<file path="src/rtl/uart_tx_arbiter_if.sv">
// Handshake bundle between the sensor sources, the frame arbiter and uart_tx.
//   src_valid/src_data/src_ready : per-source byte request and one-hot accept strobe
//   tx_data/tx_valid/tx_ready    : byte stream towards uart_tx
//   busy/cur_src                 : frame-in-progress flag and ID of the framed source
// master = the arbiter, slave = the surrounding environment.
interface uart_tx_arbiter_if #(
    parameter int unsigned N_SRC      = 4,
    parameter int unsigned DATA_WIDTH = 8
);
    logic [N_SRC-1:0]            src_valid;
    logic [N_SRC*DATA_WIDTH-1:0] src_data;
    logic [N_SRC-1:0]            src_ready;
    logic [DATA_WIDTH-1:0]       tx_data;
    logic                        tx_valid;
    logic                        tx_ready;
    logic                        busy;
    logic [3:0]                  cur_src;

    modport master (
        input  src_valid, src_data, tx_ready,
        output src_ready, tx_data, tx_valid, busy, cur_src
    );

    modport slave (
        output src_valid, src_data, tx_ready,
        input  src_ready, tx_data, tx_valid, busy, cur_src
    );
endinterface

</file>
<file path="src/rtl/uart_tx_arbiter.sv">
// Round-robin arbiter sharing one uart_tx byte channel between N_SRC sources.
// Each accepted source byte is sent as a 3-byte frame:
//   {SYNC_NIBBLE, source id}, data byte, header ^ data.
// Ports:
//   clk : system clock
//   rst : synchronous, active-high reset (wins over every handshake)
//   bus : uart_tx_arbiter_if master modport (source requests, tx stream, status)
module uart_tx_arbiter #(
    parameter int unsigned N_SRC       = 4,
    parameter int unsigned DATA_WIDTH  = 8,
    parameter logic [3:0]  SYNC_NIBBLE = 4'hA
) (
    input logic               clk,
    input logic               rst,
    uart_tx_arbiter_if.master bus
);
    localparam int unsigned IdxW = (N_SRC > 1) ? $clog2(N_SRC) : 1;

    typedef enum logic [1:0] {StIdle, StHdr, StData, StCsum} state_e;

    state_e                state_q;
    logic [3:0]            last_grant_q;
    logic [3:0]            cur_src_q;
    logic [DATA_WIDTH-1:0] data_q;
    logic [DATA_WIDTH-1:0] hdr_q;
    logic [DATA_WIDTH-1:0] tx_data_q;
    logic                  tx_valid_q;
    logic                  busy_q;

    logic                  grant_found;
    logic [IdxW-1:0]       grant_sel;
    logic [IdxW-1:0]       cand;
    logic [DATA_WIDTH-1:0] grant_data;
    logic [DATA_WIDTH-1:0] hdr_new;
    logic [N_SRC-1:0]      src_ready_d;
    logic                  tx_fire;

    // Search starts just after the last winner and wraps, so the first hit is
    // the round-robin winner.
    always_comb begin
        grant_found = 1'b0;
        grant_sel   = '0;
        cand        = '0;
        for (int unsigned k = 1; k <= N_SRC; k++) begin
            cand = IdxW'((32'(last_grant_q) + k) % N_SRC);
            if (!grant_found && bus.src_valid[cand]) begin
                grant_found = 1'b1;
                grant_sel   = cand;
            end
        end
    end

    assign grant_data = DATA_WIDTH'(bus.src_data >> (32'(grant_sel) * DATA_WIDTH));
    assign hdr_new    = DATA_WIDTH'({SYNC_NIBBLE, 4'(grant_sel)});
    assign tx_fire    = tx_valid_q & bus.tx_ready;

    // Accept strobe only while idle and out of reset; the byte moves this cycle.
    always_comb begin
        src_ready_d = '0;
        if (!rst && state_q == StIdle && grant_found) begin
            src_ready_d[grant_sel] = 1'b1;
        end
    end

    always_ff @(posedge clk) begin
        if (rst) begin
            state_q      <= StIdle;
            last_grant_q <= 4'(N_SRC - 1);
            cur_src_q    <= '0;
            data_q       <= '0;
            hdr_q        <= '0;
            tx_data_q    <= '0;
            tx_valid_q   <= 1'b0;
            busy_q       <= 1'b0;
        end else begin
            unique case (state_q)
                StIdle: begin
                    if (grant_found) begin
                        data_q       <= grant_data;
                        cur_src_q    <= 4'(grant_sel);
                        last_grant_q <= 4'(grant_sel);
                        hdr_q        <= hdr_new;
                        tx_data_q    <= hdr_new;
                        tx_valid_q   <= 1'b1;
                        busy_q       <= 1'b1;
                        state_q      <= StHdr;
                    end
                end
                StHdr: begin
                    if (tx_fire) begin
                        tx_data_q <= data_q;
                        state_q   <= StData;
                    end
                end
                StData: begin
                    if (tx_fire) begin
                        tx_data_q <= hdr_q ^ data_q;
                        state_q   <= StCsum;
                    end
                end
                StCsum: begin
                    // Always pass through idle: no back-to-back frames.
                    if (tx_fire) begin
                        tx_valid_q <= 1'b0;
                        busy_q     <= 1'b0;
                        state_q    <= StIdle;
                    end
                end
                default: state_q <= StIdle;
            endcase
        end
    end

    assign bus.src_ready = src_ready_d;
    assign bus.tx_data   = tx_data_q;
    assign bus.tx_valid  = tx_valid_q;
    assign bus.busy      = busy_q;
    assign bus.cur_src   = cur_src_q;
endmodule

</file>
<file path="src/flat_wrapper.sv">
// flat-port wrapper written by rule: the top's interface ports become plain ports
module uart_tx_arbiter_flat 
#(
    parameter int unsigned N_SRC       = 4,
    parameter int unsigned DATA_WIDTH  = 8,
    parameter logic [3:0]  SYNC_NIBBLE = 4'hA
)
  (clk, rst, bus_src_valid, bus_src_data, bus_tx_ready, bus_src_ready, bus_tx_data, bus_tx_valid, bus_busy, bus_cur_src);
  uart_tx_arbiter_if #(.N_SRC(N_SRC), .DATA_WIDTH(DATA_WIDTH)) bus_i ();
  input logic clk;
  input logic rst;
  input wire logic [$bits(bus_i.src_valid)-1:0] bus_src_valid;
  input wire logic [$bits(bus_i.src_data)-1:0] bus_src_data;
  input wire logic [$bits(bus_i.tx_ready)-1:0] bus_tx_ready;
  output wire logic [$bits(bus_i.src_ready)-1:0] bus_src_ready;
  output wire logic [$bits(bus_i.tx_data)-1:0] bus_tx_data;
  output wire logic [$bits(bus_i.tx_valid)-1:0] bus_tx_valid;
  output wire logic [$bits(bus_i.busy)-1:0] bus_busy;
  output wire logic [$bits(bus_i.cur_src)-1:0] bus_cur_src;
  assign bus_i.src_valid = bus_src_valid;
  assign bus_i.src_data = bus_src_data;
  assign bus_i.tx_ready = bus_tx_ready;
  assign bus_src_ready = bus_i.src_ready;
  assign bus_tx_data = bus_i.tx_data;
  assign bus_tx_valid = bus_i.tx_valid;
  assign bus_busy = bus_i.busy;
  assign bus_cur_src = bus_i.cur_src;
  uart_tx_arbiter #(.N_SRC(N_SRC), .DATA_WIDTH(DATA_WIDTH), .SYNC_NIBBLE(SYNC_NIBBLE)) u_core (.clk(clk), .rst(rst), .bus(bus_i));
endmodule
</file>
<file path="config.mk">
export PLATFORM = asap7
export DESIGN_NAME = uart_tx_arbiter_flat
export DESIGN_NICKNAME = d
export VERILOG_FILES = /design/src/rtl/uart_tx_arbiter_if.sv /design/src/rtl/uart_tx_arbiter.sv /design/src/flat_wrapper.sv
export SDC_FILE = /design/constraint.sdc
export NUM_CORES = 1
export LEC_CHECK = 0
export BUFFER_PORTS_ARGS = -buffer_cell BUFx4_ASAP7_75t_R
export CAP_MARGIN = 10
export CORE_ASPECT_RATIO = 2
export CORE_MARGIN = 1.2
export CORE_UTILIZATION = 55
export CORNER = WC
export CTS_CLUSTER_SIZE = 28
export DETAILED_ROUTE_END_ITERATION = 7
export PLACE_DENSITY_LB_ADDON = 0.05
export SYNTH_ARGS = -nofsm -noshare
export SYNTH_HDL_FRONTEND = slang
export SYNTH_SLANG_ARGS = --single-unit
</file>
<file path="constraint.sdc">
# times in ps, capacitances in fF
create_clock -name clk -period 500 [get_ports clk]
set_clock_uncertainty 20 [all_clocks]
set_input_delay 25 -clock clk [delete_from_list [all_inputs] [get_ports clk]]
set_output_delay 25 -clock clk [all_outputs]
set_load 1 [all_outputs]
</file>
<file path="asap7_excerpts/config.mk">
# From asap7/config.mk (excerpt)
# A value set with ?= is a default, which the design's own settings replace.
export DONT_USE_CELLS          = *x1p*_ASAP7* *xp*_ASAP7*
export DONT_USE_CELLS          += SDF* ICG*
export IO_PLACER_H             ?= M4
export IO_PLACER_V             ?= M5
export MIN_ROUTING_LAYER       ?= M2
export MIN_CLK_ROUTING_LAYER   ?= M4
export MAX_ROUTING_LAYER       ?= M7
</file>
<file path="asap7_excerpts/tech.lef">
# From asap7/lef/asap7_tech_1x_201209.lef (excerpt)
LAYER M2
  TYPE ROUTING ;
  DIRECTION HORIZONTAL ;
  WIDTH 0.018 ;
  PITCH 0.045 0.036 ;
END M2
LAYER M3
  TYPE ROUTING ;
  DIRECTION VERTICAL ;
  PITCH 0.036 ;
  WIDTH 0.018 ;
END M3
LAYER M4
  TYPE ROUTING ;
  DIRECTION HORIZONTAL ;
  PITCH 0.048 ;
  WIDTH 0.024 ;
END M4
LAYER M5
  TYPE ROUTING ;
  DIRECTION VERTICAL ;
  PITCH 0.048 ;
  WIDTH 0.024 ;
END M5
LAYER M6
  TYPE ROUTING ;
  DIRECTION HORIZONTAL ;
  PITCH 0.064 ;
  WIDTH 0.032 ;
END M6
LAYER M7
  TYPE ROUTING ;
  DIRECTION VERTICAL ;
  PITCH 0.064 ;
  WIDTH 0.032 ;
  TYPE ROUTING ;
  DIRECTION VERTICAL ;
END M7
# From asap7/lef/asap7sc7p5t_28_R_1x_220121a.lef (excerpt)
SITE asap7sc7p5t
  CLASS CORE ;
  SIZE 0.054 BY 0.270 ;
END asap7sc7p5t
</file>
<file path="asap7_excerpts/setRC.tcl">
# From asap7/setRC.tcl (excerpt)
# kohm/um and fF/um, for estimates until the routed wires are extracted.
set_layer_rc -layer M2 -resistance 4.62311E-02 -capacitance 1.84542E-01
set_layer_rc -layer M3 -resistance 3.63251E-02 -capacitance 1.53955E-01
set_layer_rc -layer M4 -resistance 2.03083E-02 -capacitance 1.89434E-01
set_layer_rc -layer M5 -resistance 1.93005E-02 -capacitance 1.71593E-01
set_layer_rc -layer M6 -resistance 1.18619E-02 -capacitance 1.76146E-01
set_layer_rc -layer M7 -resistance 1.25311E-02 -capacitance 1.47030E-01
set_wire_rc -signal -resistance 3.23151E-02 -capacitance 1.73323E-01
set_wire_rc -clock -resistance 5.13971E-02 -capacitance 1.44549E-01
</file>
<file path="asap7_excerpts/cells.lib">
/* An excerpt, not the whole library; the values are those that the flow read. Cells: for some kinds
   of gate, the type with the most total area after synthesis (run 1). It also covers part of the
   worst setup path after layout (run 1). Some of that path's arcs have their delay table, in full.
   Further tables are examples, with their first few index points only. Units and nominal
   conditions, the same in each file, are given once. Everything else is left out. */
/* asap7/lib/NLDM/asap7sc7p5t_AO_RVT_SS_nldm_211120.lib.gz */
library (asap7sc7p5t_AO_RVT_SS_nldm_211120) {
  delay_model : table_lookup;
  capacitive_load_unit (1,ff);
  leakage_power_unit : "1pW";
  time_unit : "1ps";
  voltage_unit : "1V";
  input_threshold_pct_fall : 50;
  input_threshold_pct_rise : 50;
  nom_temperature : 100;
  nom_voltage : 0.63;
  output_threshold_pct_fall : 50;
  output_threshold_pct_rise : 50;
  slew_lower_threshold_pct_fall : 10;
  slew_lower_threshold_pct_rise : 10;
  slew_upper_threshold_pct_fall : 90;
  slew_upper_threshold_pct_rise : 90;
  operating_conditions (PVT_0P63V_100C) {
    process : 1;
    temperature : 100;
    voltage : 0.63;
  }
  cell (AO31x2_ASAP7_75t_R) {
    area : 0.23328;
    leakage_power () {
      value : 2994.63;
    }
    pin (Y) {
      direction : output;
      function : "(A1 * A2 * A3) + (B)";
      max_capacitance : 92.16;
    }
    pin (A1) {
      direction : input;
      capacitance : 1.02485;
    }
    pin (A2) {
      direction : input;
      capacitance : 0.952211;
    }
    pin (A3) {
      direction : input;
      capacitance : 0.942882;
    }
    pin (B) {
      direction : input;
      capacitance : 0.85922;
    }
  }
}
/* asap7/lib/NLDM/asap7sc7p5t_INVBUF_RVT_SS_nldm_220122.lib.gz */
library (asap7sc7p5t_INVBUF_RVT_SS_nldm_211120) {
  lu_table_template (delay_template_7x7_x1) {
    variable_1 : input_net_transition;
    variable_2 : total_output_net_capacitance;
  }
  cell (BUFx3_ASAP7_75t_R) {
    area : 0.08748;
    pin (Y) {
      direction : output;
      function : "A";
      max_capacitance : 92.16;
      timing () {
        related_pin : "A";
        timing_sense : positive_unate;
        timing_type : combinational;
        cell_fall (delay_template_7x7_x1) {
          index_1 ("5, 10, 20, 40, 80, 160, 320");
          index_2 ("1.44, 2.88, 5.76, 11.52, 23.04, 46.08, 92.16");
          values ( \
            "24.8193, 28.1881, 33.8516, 43.8214, 62.7618, 100.097, 174.548", \
            "26.432, 29.8185, 35.4588, 45.4512, 64.3912, 101.754, 176.216", \
            "30.0864, 33.4763, 39.1304, 49.1311, 68.0859, 105.434, 179.877", \
            "37.0392, 40.4033, 46.0787, 56.0753, 74.8951, 112.239, 186.67", \
            "47.6339, 51.3206, 57.2445, 67.4644, 86.3942, 123.388, 197.774", \
            "61.529, 65.5229, 72.0153, 82.5057, 101.724, 138.992, 212.794", \
            "79.2514, 83.8899, 91.0093, 102.165, 121.673, 158.937, 233.361" \
          );
        }
      }
    }
    pin (A) {
      direction : input;
      capacitance : 0.587707;
    }
  }
}
/* asap7/lib/NLDM/asap7sc7p5t_SEQ_RVT_SS_nldm_220123.lib */
library (asap7sc7p5t_SEQ_RVT_SS_nldm_220123) {
  lu_table_template (delay_template_7x7) {
    variable_1 : input_net_transition;
    variable_2 : total_output_net_capacitance;
  }
  power_lut_template (passive_power_template_7x1) {
    variable_1 : input_transition_time;
  }
  cell (DFFHQNx1_ASAP7_75t_R) {
    area : 0.2916;
    leakage_power () {
      value : 3148.24;
    }
    pin (QN) {
      direction : output;
      function : "IQN";
      max_capacitance : 46.08;
      timing () {
        related_pin : "CLK";
        timing_sense : non_unate;
        timing_type : rising_edge;
        cell_fall (delay_template_7x7) {
          index_1 ("5, 10, 20, 40, 80, 160, 320");
          index_2 ("0.72, 1.44, 2.88, 5.76, 11.52, 23.04, 46.08");
          values ( \
            "68.9433, 77.2515, 90.3294, 109.369, 140.568, 197.644, 309.42", \
            "70.7562, 79.0601, 92.1511, 111.196, 142.39, 199.458, 311.233", \
            "74.375, 82.6789, 95.7604, 114.813, 145.952, 203.077, 314.854", \
            "81.2066, 89.5065, 102.591, 121.647, 152.842, 209.916, 321.694", \
            "91.8459, 100.137, 113.216, 132.27, 163.476, 220.554, 332.333", \
            "106.723, 115.02, 128.135, 147.19, 178.431, 235.508, 347.295", \
            "127.73, 135.986, 149.019, 168.13, 199.333, 256.593, 368.331" \
          );
        }
      }
    }
    pin (CLK) {
      direction : input;
      capacitance : 0.446638;
      internal_power () {
        when : "(!D * !QN)";
        fall_power (passive_power_template_7x1) {
          index_1 ("5, 10, 20");
          values ( \
            "0.451302, 0.449199, 0.445102" \
          );
        }
      }
    }
    pin (D) {
      direction : input;
      capacitance : 0.524726;
    }
    ff (IQN,IQNN) {
      clocked_on : "CLK";
      next_state : "!D";
    }
  }
}
/* asap7/lib/NLDM/asap7sc7p5t_SIMPLE_RVT_SS_nldm_211120.lib.gz */
library (asap7sc7p5t_SIMPLE_RVT_SS_nldm_211120) {
  lu_table_template (delay_template_7x7_x1) {
    variable_1 : input_net_transition;
    variable_2 : total_output_net_capacitance;
  }
  power_lut_template (power_template_7x7_x1) {
    variable_1 : input_transition_time;
    variable_2 : total_output_net_capacitance;
  }
  cell (AND2x2_ASAP7_75t_R) {
    area : 0.08748;
    leakage_power () {
      value : 2258.46;
    }
    pin (Y) {
      direction : output;
      function : "(A * B)";
      max_capacitance : 92.16;
      internal_power () {
        related_pin : "B";
        rise_power (power_template_7x7_x1) {
          index_1 ("5, 10, 20");
          index_2 ("1.44, 2.88");
          values ( \
            "0.138848, 0.144898", \
            "0.13715, 0.142799", \
            "0.133599, 0.138831" \
          );
        }
      }
    }
    pin (A) {
      direction : input;
      capacitance : 0.447496;
    }
    pin (B) {
      direction : input;
      capacitance : 0.490388;
    }
  }
  cell (AND3x1_ASAP7_75t_R) {
    area : 0.08748;
    pin (Y) {
      direction : output;
      function : "(A * B * C)";
      max_capacitance : 46.08;
      timing () {
        related_pin : "A";
        timing_sense : positive_unate;
        timing_type : combinational;
        cell_rise (delay_template_7x7_x1) {
          index_1 ("5, 10, 20, 40, 80, 160, 320");
          index_2 ("0.72, 1.44, 2.88, 5.76, 11.52, 23.04, 46.08");
          values ( \
            "32.363, 38.2503, 48.4639, 67.4339, 104.471, 178.087, 325.214", \
            "33.5846, 39.4372, 49.68, 68.6199, 105.639, 179.299, 326.463", \
            "36.3848, 42.2546, 52.4902, 71.4648, 108.483, 182.143, 329.266", \
            "42.2451, 48.0964, 58.3239, 77.2968, 114.34, 188.013, 335.146", \
            "51.2541, 57.2655, 67.7861, 86.8712, 123.962, 197.656, 344.785", \
            "64.2065, 70.3738, 81.1003, 100.238, 137.65, 211.459, 358.514", \
            "83.2078, 89.9313, 100.73, 120.083, 157.588, 231.931, 379.383" \
          );
        }
      }
    }
    pin (A) {
      direction : input;
      capacitance : 0.548668;
    }
    pin (B) {
      direction : input;
      capacitance : 0.511133;
    }
    pin (C) {
      direction : input;
      capacitance : 0.510343;
    }
  }
}
</file>
# == Cells and area after synthesis (run 1), for the excerpt's cell types ==
# synth_cell_usage
cell_type,count,total_area_um2
DFFHQNx1,24,6.998
AND2x2,22,1.925
AO31x2,8,1.866
AND3x1,7,0.612
BUFx3,3,0.262
other types (27),177,18.079
total,241,29.743

# == Worst setup path after layout (run 1), arc by arc ==
# Extracted parasitics: loads include the wires, and delays are computed at the effective capacitance, not at the whole load.
# layout_launch
path_type,reg-to-output
launch_clk_at_ps,77.9
# layout_path_arcs
cell_type,pins,edge_in_out,input_wire_delay_ps,input_transition_ps,load_fF,arc_delay_ps,t_out_ps
DFFHQNx1,CLK -> QN,rise -> fall,0.0,71.2,2.53,107.6,185.5
BUFx3,A -> Y,fall -> fall,0.1,52.0,1.20,39.6,225.3
AND2x2,A -> Y,fall -> fall,0.1,13.0,0.73,30.1,255.4
AO21x2,B -> Y,fall -> fall,0.1,11.9,4.31,49.4,304.9
AOI221x1,B1 -> Y,fall -> rise,0.9,33.7,2.57,44.0,349.8
AND3x1,A -> Y,rise -> rise,0.1,84.3,1.08,54.9,404.7
BUFx4,A -> Y,rise -> rise,0.2,26.6,1.18,37.9,442.8
# layout_path_end
arrival_time_ps,442.9
required_ps,455.0
setup_slack_ps,12.1

==> results of run 1 <==
## path summary, 6_finish.rpt
check,depth (start not counted),from,endpoint
max,6,u_core.last_grant_q[1],bus_src_ready[0]
min,3,bus_src_data[19],u_core.data_q[3]
max reg2reg,8,u_core.last_grant_q[1],u_core.data_q[4]
min reg2reg,1,u_core.hdr_q[5],u_core.hdr_q[5]
## layout make-up
type                            instances  area [sq um]
Inverter                               29          1.31
Sequential cell                        24          7.01
Tap cell                               74          2.16
Multi-Input combinational cell        159          19.0
Fill cell                             295          13.9
Timing Repair Buffer                   79          7.46
Clock inverter                          1        0.0729
Tie cell                                2        0.0875
Clock buffer                            3         0.219
## flip-flops by register name (all words and copies together), names as in the netlist
signal               flops
u_core.state_q           2
u_core.hdr_q             3
u_core.data_q            8
u_core.bus.tx_data       8
u_core.last_grant_q      2
u_core.bus.tx_valid      1
## cells in the mapped netlist, types with 9 or more instances
cell,number,area share
AND2x2,22,0.065
AND4x1,16,0.055
AOI221x1,9,0.062
BUFx2,21,0.051
DFFHQNx1,24,0.24
INVx1,28,0.041
NAND2x1,14,0.041
NOR2x1,10,0.029
OA211x2,13,0.051
OR4x1,9,0.031
## power groups by stage
stage	logic (mW)	clock network, mW	registers [mW]
after floorplan	0.0600	0	0.0611
after global placement	0.0706	0	0.0623
after detailed placement	0.0711	0	0.0624
after CTS	0.0750	0.0200	0.0605
after global routing	0.0800	0.0214	0.0611
final	0.0766	0.0199	0.0606
## worst max-delay path, delay by kind of cell (launching register included)
kind                   cells  cell delay, ps
AND/OR/NAND/NOR            2              85
flip-flops                 1             108
AO/OA/AOI/OAI              2              93
buffers and inverters      2              78
## layout by cell type (no fill, tap or decap), types with 2 or more instances in the layout
cell	instances
BUFx2	25
XNOR2x2	6
TIELOx1	2
NOR2x1	10
DFFHQNx1	23
AO31x2	8
OR4x1	9
AOI221x1	9
BUFx4	54
NAND2x1	14
OR3x1	6
INVx1	28
OA21x2	8
AOI21x1	5
AND2x2	21
OA211x2	13
AO21x1	7
AND3x1	6
AO22x1	2
AO222x2	8
AND4x1	16
OAI22x1	2
## metrics by stage
stage	instances	utilization	setup slack [ps]
after floorplan	242	-	67.7
after global placement	349	0.693	-17.2
after detailed placement	349	0.693	-28.1
after CTS	364	0.717	6.74
after global routing	371	0.729	1.47
final	371	0.729	12.1
## routing by layer
layer  GRT usage  up-vias
M2         0.133     1281
M7             0        -
M6             0        0
M4        0.0178       32
M1             -      978
M3         0.203      121
M5        0.0444        0
## cell families after synthesis
family	Yosys count
simple gates	85
compound gates	68
buf+inv	57
flops	24
xor+xnor	6
other cells	1
## repair_timing
| item | 4_1_cts | 5_1_grt |
|---|---|---|
| setup buffers | 9 | 0 |
| endpoints found under the setup margin | 15 | 4 |
| gates resized for setup | 6 | 4 |
| hold endpoints to repair | 7 | 4 |
| pin swaps | 1 | 0 |
| hold buffers | 2 | 7 |
==> results.ini, run 1 <==
[timing]
drv_slew = 0
post-route-min-period_ps = 488
finalHoldViolations = 0
fmax_ghz = 2.05
fin_crit_sh = 0.976
hold_ws_ps = 5.95
finalSetupViolCount = 0
rsz0062_at_grt = no
worst_slew_pin_slew_ps = 209
max_slew_margin = 0.346
setup-tns-final_ps = 0

[routing]
drt-pass1-iter-count = 2
postRouteAntennaNets = 0
m2Wirelength_um = 192
drc = 0
avgViaCountPerCell = 6.50
vias = 2412
wl_m3_um = 378
m4_length_um = 47
top_layer = M5
drt_iter0_markers = 70
wl_um = 660
wl_per_cell_um = 1.78

[clock_network]
cts_tree = built
insertion_delay_ps = 78
clock_sinks = 24
cts_made_buffers = 3
htree_levels = 1
cts-root-buf = BUFx2
clk_pin_slew_worst_paths_ps = 71
cts_buffer_depth = 2

[floorplanning]
start_util = 0.580
core_sq_um = 51.2
die_y_um = 12.8
dieWidth_um = 7.60
placementRows = 37
die-area_sq_um = 97.3
ios = 57

[global_routing]
grt_max_degree = 29
grt_pass1_vias = 2315
overflow = 0
grt_pass1_wl_um = 1050
grt_usage = 0.0832

[pwr]
seqPwrFrac = 0.386
max-vdd-ir-drop_mv = 2.22
combPwrFrac = 0.488
power.density_nw_per_um2 = 4210
clock_power_share = 0.127
power.total_mw = 0.157
switching_share = 0.353
p_int_mw = 0.101
switching_power_mw = 0.0555
power.leakage_nw = 448

[layout]
areaGrowthSynthToFinish_pct = 25.6
layout-drive-gt1-share = 0.522
design_area_sq_um = 37.4
diodes = 0
final_net_count = 337

[yosys]
syn_area_sq_um = 29.7
syn_inst = 241
yosysWarnings = 1
synth-compound-area-share = 0.339
synth_comb_area_leader = compound AO/OA/AOI/OAI gates
yosys.area_share.simple = 0.265
synth-xor-area-share = 0.0324
syn_avg_cell_area_sq_um = 0.123
synthFlopType = DFFHQNx1
async_flop_share = 0
seq_area_frac_synth = 0.235
ys_types = 32
synth_adder_area_share = 0
synth_seq_cells = 24

[job]
cap_violations = 0

[placement]
dp_hpwl_um = 524
numPortBuffers = 54
placed_area_sq_um = 35.5
routabilityCongestion = 0.510

[critical_path]
cp-start-kind = flip-flop
cpMaxStageDelayCell = DFFHQNx1
worstPathCellList = BUFx3 > AND2x2 > AO21x2 > AOI221x1 > AND3x1 > BUFx4
cp-end-kind = output port
arrival_ps = 443
r2r_slack_ps = 13
path_max_fanout = 5
crit_path_max_incr_delay_ps = 108
required_ps = 455
worstSetupPathType = flip-flop to output port

[min_path]
hold_class = input pin to flip-flop

[outcome]
status = finished, final reports clean

Note: power is estimated with default switching activity, not from simulation.
==> run 2, diff against run 1 <==
Settings changed: ABC_AREA set to 1, CELL_PAD_IN_SITES_DETAIL_PLACEMENT set to 1, CELL_PAD_IN_SITES_GLOBAL_PLACEMENT set to 2, CORE_UTILIZATION 55 to 34.
==> run 2 against run 1 <==
Compared with the run above:
- the flow now finishes with violations (negative setup slack)
- non-clock buffer count rose by 46
- maximum frequency fell by 13%
- worst hold slack got worse by 5.2 ps
- sequential power rose by 27%
- setup slack got worse by 75 ps
- global-route usage fell by 1.5 points
- power rose to 3.0 times the previous value
- wire length rose by 12%
- register-to-register slack got worse by 61 ps
- clock-buffer cell count rose by 1
- sequential share of layout area fell by 2.7 points
- cell count rose by 25%
- critical path type unchanged
- largest cell class unchanged
- largest power group unchanged
==> results.ini, run 2 <==
[yosys]
synth_seq_cells = 24  ; unchanged
yosysMostFrequentCell = INVx1  ; unchanged
yosysTopAreaCellShare = 0.233  ; was 0.235
syn_avg_cell_area_sq_um = 0.117  ; was 0.123 sq um
yosysTopAreaCell = DFFHQNx1  ; unchanged
synth_common_cells = 38 x INVx1, 35 x OAI21x1, 24 x DFFHQNx1  ; was 28 x INVx1, 24 x DFFHQNx1, 22 x AND2x2
async_flop_share = 0  ; unchanged
synthFlopType = DFFHQNx1  ; unchanged
syn_inst = 257  ; was 241
synth.area.top_cells = DFFHQNx1 23%, OAI21x1 14%, AOI21x1 7.8%  ; was DFFHQNx1 24%, AND2x2 6.5%, AO31x2 6.3%
ys_types = 33  ; was 32
yosysWarnings = 1  ; unchanged
syn_area_sq_um = 30.0  ; was 29.7 sq um
seq_area_frac_synth = 0.233  ; was 0.235

[critical_path]
r2r_slack_ps = -47  ; was 13 ps
reg2reg_to = u_core.data_q[7]  ; was u_core.data_q[4]
worstSetupPathType = flip-flop to output port  ; unchanged
required_ps = 455  ; about the same
ff2ff_path_depth = 15  ; was 8
path_max_fanout = 7  ; was 5
arrival_ps = 518  ; was 443 ps
cp-end-kind = output port  ; unchanged
rr_startpoint = u_core.last_grant_q[0]  ; was u_core.last_grant_q[1]
cp-start-kind = flip-flop  ; unchanged

[min_path]
holdPathStages = 4  ; was 3
min_from = rst  ; was bus_src_data[19]
hold_class = input pin to flip-flop  ; unchanged
min_to = u_core.bus.tx_data[1]  ; was u_core.data_q[3]

[pwr]
switching_share = 0.441  ; was 0.353
power.leakage_nw = 534  ; was 448 nW
p_int_mw = 0.260  ; was 0.101 mW
seqPwrFrac = 0.166  ; was 0.386
combPwrFrac = 0.779  ; was 0.488
power.density_nw_per_um2 = 10600  ; was 4210 nW/um^2
switching_power_mw = 0.205  ; was 0.0555 mW
max-vdd-ir-drop_mv = 1.99  ; was 2.22 mV
clock_power_share = 0.055  ; was 0.127

[placement]
dp_hpwl_um = 591  ; was 524 um
routabilityCongestion = 0.499  ; was 0.510
place_ws_ps = -26.0  ; was -28.1 ps
numPortBuffers = 54  ; unchanged

[global_routing]
grt_pass1_vias = 2610  ; was 2315
grt_pass1_wl_um = 1220  ; was 1050 um
grt_usage = 0.0686  ; was 0.0832
overflow = 0  ; unchanged
grt_max_degree = 17  ; was 29

[outcome]
violations = negative setup slack
status = finished, violations left  ; was finished, final reports clean

[layout]
multi_input_area_sq_um = 19.2  ; was 19.0 sq um
seqCellArea_sq_um = 7.00  ; was 7.01 sq um
final_common_cell = BUFx4  ; unchanged
layout-drive-gt1-share = 0.491  ; was 0.522
diodes = 0  ; unchanged
final_net_count = 409  ; was 337
nFillCells = 658  ; was 295
final_core_util = 0.511  ; was 0.729
final_cell_mix = 53 x BUFx4, 45 x BUFx2, 37 x INVx1  ; was 54 x BUFx4, 28 x INVx1, 25 x BUFx2
areaGrowthSynthToFinish_pct = 45.3  ; was 25.6%

[floorplanning]
ios = 57  ; unchanged
die-area_sq_um = 142  ; was 97.3 sq um
die_y_um = 15.7  ; was 12.8 um
core_sq_um = 85.4  ; was 51.2 sq um
placementRows = 48  ; was 37
dieWidth_um = 9.05  ; was 7.60 um
start_util = 0.352  ; was 0.580

[clock_network]
cts_buffer_depth = 2  ; unchanged
clock_sinks = 24  ; unchanged
cts_tree = built  ; unchanged
htree_levels = 1  ; unchanged
clk_pin_slew_worst_paths_ps = 39  ; was 71 ps
cts-root-buf = BUFx4  ; was BUFx2
insertion_delay_ps = 78  ; about the same
cts_made_buffers = 3  ; unchanged

[timing]
post-route-min-period_ps = 563  ; was 488 ps
drv_slew = 0  ; unchanged
worst_slack_ps = -62.9  ; was 12.1 ps
finalHoldViolations = 0  ; unchanged
fin_crit_sh = 1.13  ; was 0.976
finalSetupViolCount = 19  ; was 0
rsz0062_at_grt = yes  ; was no
max_slew_margin = 0.722  ; was 0.346
fmax_ghz = 1.78  ; was 2.05 GHz
worst_slew_pin_slew_ps = 89.0  ; was 209 ps

[routing]
wl_um = 742  ; was 660 um
drt_iter0_markers = 12  ; was 70
drt-pass1-iter-count = 3  ; was 2
avgViaCountPerCell = 5.22  ; was 6.50
vias = 2426  ; was 2412
drc = 0  ; unchanged
postRouteAntennaNets = 0  ; unchanged
wl_per_cell_um = 1.60  ; was 1.78 um

[job]
cap_violations = 0  ; unchanged

run 2: cell type report:
cell class | instances | area share
Multi-Input combinational cell | 171 | 0.439
Tie cell | 2 | 0.00200
Clock buffer | 4 | 0.00968
Tap cell | 96 | 0.0641
Inverter | 43 | 0.0471
Sequential cell | 24 | 0.160
Timing Repair Buffer | 125 | 0.277
run 2: power groups by stage:
stage | Clock (mW) | Combinational, mW | Sequential, mW
2_1_floorplan | 0 | 0.244 | 0.0790
3_3_place_gp | 0 | 0.297 | 0.0790
3_5_place_dp | 0 | 0.299 | 0.0790
4_1_cts | 0.0263 | 0.348 | 0.0773
5_1_grt | 0.0274 | 0.382 | 0.0781
6_report | 0.0254 | 0.362 | 0.0772
run 2: worst max path at each step:
stage                           startpoint                to  slack [ps]  cells after the start
floorplan           u_core.last_grant_q[0]  u_core.data_q[1]          -2                     11
global placement    u_core.last_grant_q[0]  u_core.data_q[7]         -17                     12
detailed placement  u_core.last_grant_q[0]  u_core.data_q[7]         -26                     12
CTS                 u_core.last_grant_q[0]  bus_src_ready[1]         -74                     12
global route        u_core.last_grant_q[0]  bus_src_ready[0]         -87                     12
finish              u_core.last_grant_q[0]  bus_src_ready[0]         -63                     12
run 2: per-layer routing:
metal	wire, um	up-vias	global-route usage
M7	0	-	0
M6	0	0	0
M5	44	0	0.0321
M4	37	31	0.0161
M3	422	84	0.161
M2	237	1264	0.118
M1	-	1047	-
run 2: critical path, cell delays in order, from the launching register on:
cell and delay [ps]:
DFFHQNx1 99, BUFx6f 44, XOR2x2 62, INVx2 18, NAND2x2 21, NAND2x2 19, INVx3 22, NAND2x2 18
NAND2x2 21, NAND2x2 27, NAND2x2 27, NOR2x1 24, BUFx4f 33
run 2: cell families (layout without fill, tap and decap cells):
| logic type | Yosys count | in the layout | share of synthesized area |
|---|---|---|---|
| AO/OA/AOI/OAI | 90 | 90 | 0.328 |
| XOR/XNOR | 2 | 2 | 0.0107 |
| other | 1 | 2 | 0.00146 |
| buffers and inverters | 61 | 172 | 0.135 |
| flip-flops | 24 | 24 | 0.233 |
| AND/OR/NAND/NOR | 79 | 79 | 0.292 |
run 2: metrics by stage:
stage / area, sq um / cells / TNS, ps / total power [mW] / hold slack, ps
3_3_place_gp: 38.5 / 412 / -118 / 0.376 / 47.1
2_1_floorplan: 30.1 / 258 / -7.02 / 0.323 / 28.2
6_report: 43.7 / 465 / -639 / 0.465 / 0.743
5_1_grt: 43.7 / 465 / -1066 / 0.487 / 0.203
3_5_place_dp: 38.5 / 412 / -181 / 0.378 / 47.2
4_1_cts: 42.8 / 459 / -654 / 0.452 / 0.181
run 2: what timing repair did:
item / 4_1_cts / 5_1_grt
setup buffers: 17 / 6
hold buffers: 25 / 0
endpoints found under the setup margin: 12 / 19
pin swaps: 13 / 10
gates resized for setup: 21 / 13
cloned: 2 / 0
hold endpoints to repair: 12 / 0
==> run 3, diff against run 2 <==
Settings changed: CORE_MARGIN 1.2 to 1, CORE_UTILIZATION 34 to 36.
Clock period 500 ps to 724 ps, I/O delays scaled along.
==> run 3 against run 2 <==
Compared with the run above:
- the flow now finishes without violations
- sequential cell count stayed put
- cell area is 14% lower
- core utilization is 4.9 points lower
- clock-buffer cell count stayed put
- register-to-register slack better by 210 ps
- critical path depth is 2 lower
- worst hold slack better by 2.0 ps
- first-iteration DRC count is 8.3% lower
- clock power is 31% lower
- die area is 11% lower
- non-clock buffer count is 58 lower
- sequential power is 31% lower
==> results.ini, run 3 (synthesis gave the netlist of run 2 again) <==
[min_path]
hold_class = input pin to flip-flop  ; unchanged

[critical_path]
timing.critical_path.buf_inv = 3  ; was 4
cpMaxStageDelayCell = DFFHQNx2  ; was DFFHQNx1
worstSetupPathType = flip-flop to output port  ; unchanged
arrival_ps = 629  ; was 518 ps
cp-end-kind = output port  ; unchanged
cp-start-kind = flip-flop  ; unchanged
path_max_fanout = 12  ; was 7
required_ps = 668  ; was 455 ps
critical-path-top-delay-family = simple AND/OR/NAND/NOR gates  ; unchanged
crit_path_max_incr_delay_ps = 110  ; was 99 ps
worstPathCellList = BUFx2 > NAND2x2 > AOI21x1 > NOR2x2 > NAND2x2 > INVx1 > AOI21x1 > OAI21x1 > NOR2x1 > BUFx4  ; was BUFx6f > XOR2x2 > INVx2 > NAND2x2 > NAND2x2 > INVx3 > NAND2x2 > NAND2x2 > NAND2x2 > NAND2x2 > NOR2x1 > BUFx4f

[floorplanning]
placementRows = 47  ; was 48
core_sq_um = 81.5  ; was 85.4 sq um
die_y_um = 14.9  ; was 15.7 um
start_util = 0.368  ; was 0.352
dieWidth_um = 8.46  ; was 9.05 um
ios = 57  ; unchanged
die-area_sq_um = 126  ; was 142 sq um

[timing]
finalSetupViolCount = 0  ; was 19
setup-tns-final_ps = 0  ; was -639 ps
rsz0062_at_grt = no  ; was yes
fin_crit_sh = 0.946
worst_slew_pin_slew_ps = 222  ; was 89.0 ps
post-route-min-period_ps = 685
max_slew_margin = 0.308  ; was 0.722
drv_slew = 0  ; unchanged
fmax_ghz = 1.46
hold_ws_ps = 2.70  ; was 0.743 ps
finalHoldViolations = 0  ; unchanged

[pwr]
power.density_nw_per_um2 = 6840  ; was 10600 nW/um^2
power.leakage_nw = 425  ; was 534 nW
max-vdd-ir-drop_mv = 1.26  ; was 1.99 mV
power.total_mw = 0.258  ; was 0.465 mW

[placement]
routabilityCongestion = 0.507  ; was 0.499
placed_area_sq_um = 36.6  ; was 38.5 sq um
dp_hpwl_um = 559  ; was 591 um
numPortBuffers = 54  ; unchanged

[clock_network]
cts_made_buffers = 3  ; unchanged
insertion_delay_ps = 78  ; about the same
cts_tree = built  ; unchanged
htree_levels = 1  ; unchanged
cts_buffer_depth = 2  ; unchanged
clock_sinks = 24  ; unchanged
cts-root-buf = BUFx4  ; unchanged
clk_pin_slew_worst_paths_ps = 40  ; was 39 ps

[routing]
vias = 2178  ; was 2426
drc = 0  ; unchanged
avgViaCountPerCell = 5.38  ; was 5.22
wl_per_cell_um = 1.63  ; was 1.60 um
postRouteAntennaNets = 0  ; unchanged
drt_iter0_markers = 11  ; was 12
drt-pass1-iter-count = 2  ; was 3
wl_um = 660  ; was 742 um

[layout]
diodes = 0  ; unchanged
final_core_util = 0.462  ; was 0.511
areaGrowthSynthToFinish_pct = 25.5  ; was 45.3%
final_common_cell = BUFx4  ; unchanged
layout-drive-gt1-share = 0.379  ; was 0.491
final_net_count = 351  ; was 409
final_cell_mix = 57 x BUFx4, 38 x INVx1, 35 x OAI21x1  ; was 53 x BUFx4, 45 x BUFx2, 37 x INVx1
design_area_sq_um = 37.7  ; was 43.7 sq um

[global_routing]
overflow = 0  ; unchanged
grt_pass1_vias = 2314  ; was 2610
grt_usage = 0.0700  ; was 0.0686
grt_pass1_wl_um = 1090  ; was 1220 um
grt_max_degree = 17  ; unchanged

[job]
cap_violations = 0  ; unchanged

[outcome]
status = finished, final reports clean  ; was finished, violations left

## run 3: routing by layer
metal / vias to the layer above / routed length, um / global-route usage
M1: 931 / - / -
M2: 1139 / 218 / 0.125
M3: 76 / 357 / 0.156
M4: 32 / 40 / 0.0201
M5: 0 / 43 / 0.0365
M6: 0 / 0 / 0
M7: - / 0 / 0
## run 3: final cells by class
type / instances / area, sq um
Clock buffer: 4 / 0.423
Tie cell: 2 / 0.0875
Multi-Input combinational cell: 171 / 18.9
Sequential cell: 24 / 7.01
Inverter: 43 / 2.03
Fill cell: 587 / 43.8
Timing Repair Buffer: 67 / 6.47
Tap cell: 94 / 2.74
## run 3: report_power, final
group | internal, mW | switching, mW
logic | 0.0745 | 0.112
registers | 0.0486 | 0.00484
clock network | 0.00784 | 0.00967
total | 0.131 | 0.127
## run 3: worst paths after layout
check | slack, ps | to | startpoint | cells past startpoint
min | 3 | u_core.data_q[3] | bus_src_data[19] | 5
max | 39 | bus_src_ready[0] | u_core.last_grant_q[0] | 10
max reg2reg | 159 | u_core.data_q[2] | u_core.last_grant_q[0] | 10
min reg2reg | 60 | u_core.hdr_q[5] | u_core.hdr_q[5] | 1
## run 3: through the flow
| step | setup WS, ps | std cells |
|---|---|---|
| global route | 9.29 | 405 |
| detailed placement | 55.3 | 392 |
| CTS | 10.7 | 402 |
| finish | 39.1 | 405 |
| floorplan | 222 | 258 |
| global placement | 68.4 | 392 |
## run 3: worst reg2reg max path, delay by kind of cell, from the launching register on
| kind | cells | stage delay [ps] |
|---|---|---|
| AOI/OAI and AO/OA | 5 | 231 |
| and+or+nand+nor | 3 | 104 |
| DFF | 1 | 110 |
| buffers and inverters | 2 | 78 |
## run 3: what timing repair did
item / in CTS / in global routing
setup endpoints to repair: 4 / 2
resized for setup: 1 / 0
endpoints found under the hold margin: 5 / 0
hold buffers: 4 / 0
pin swaps: 0 / 1
setup buffers: 2 / 3
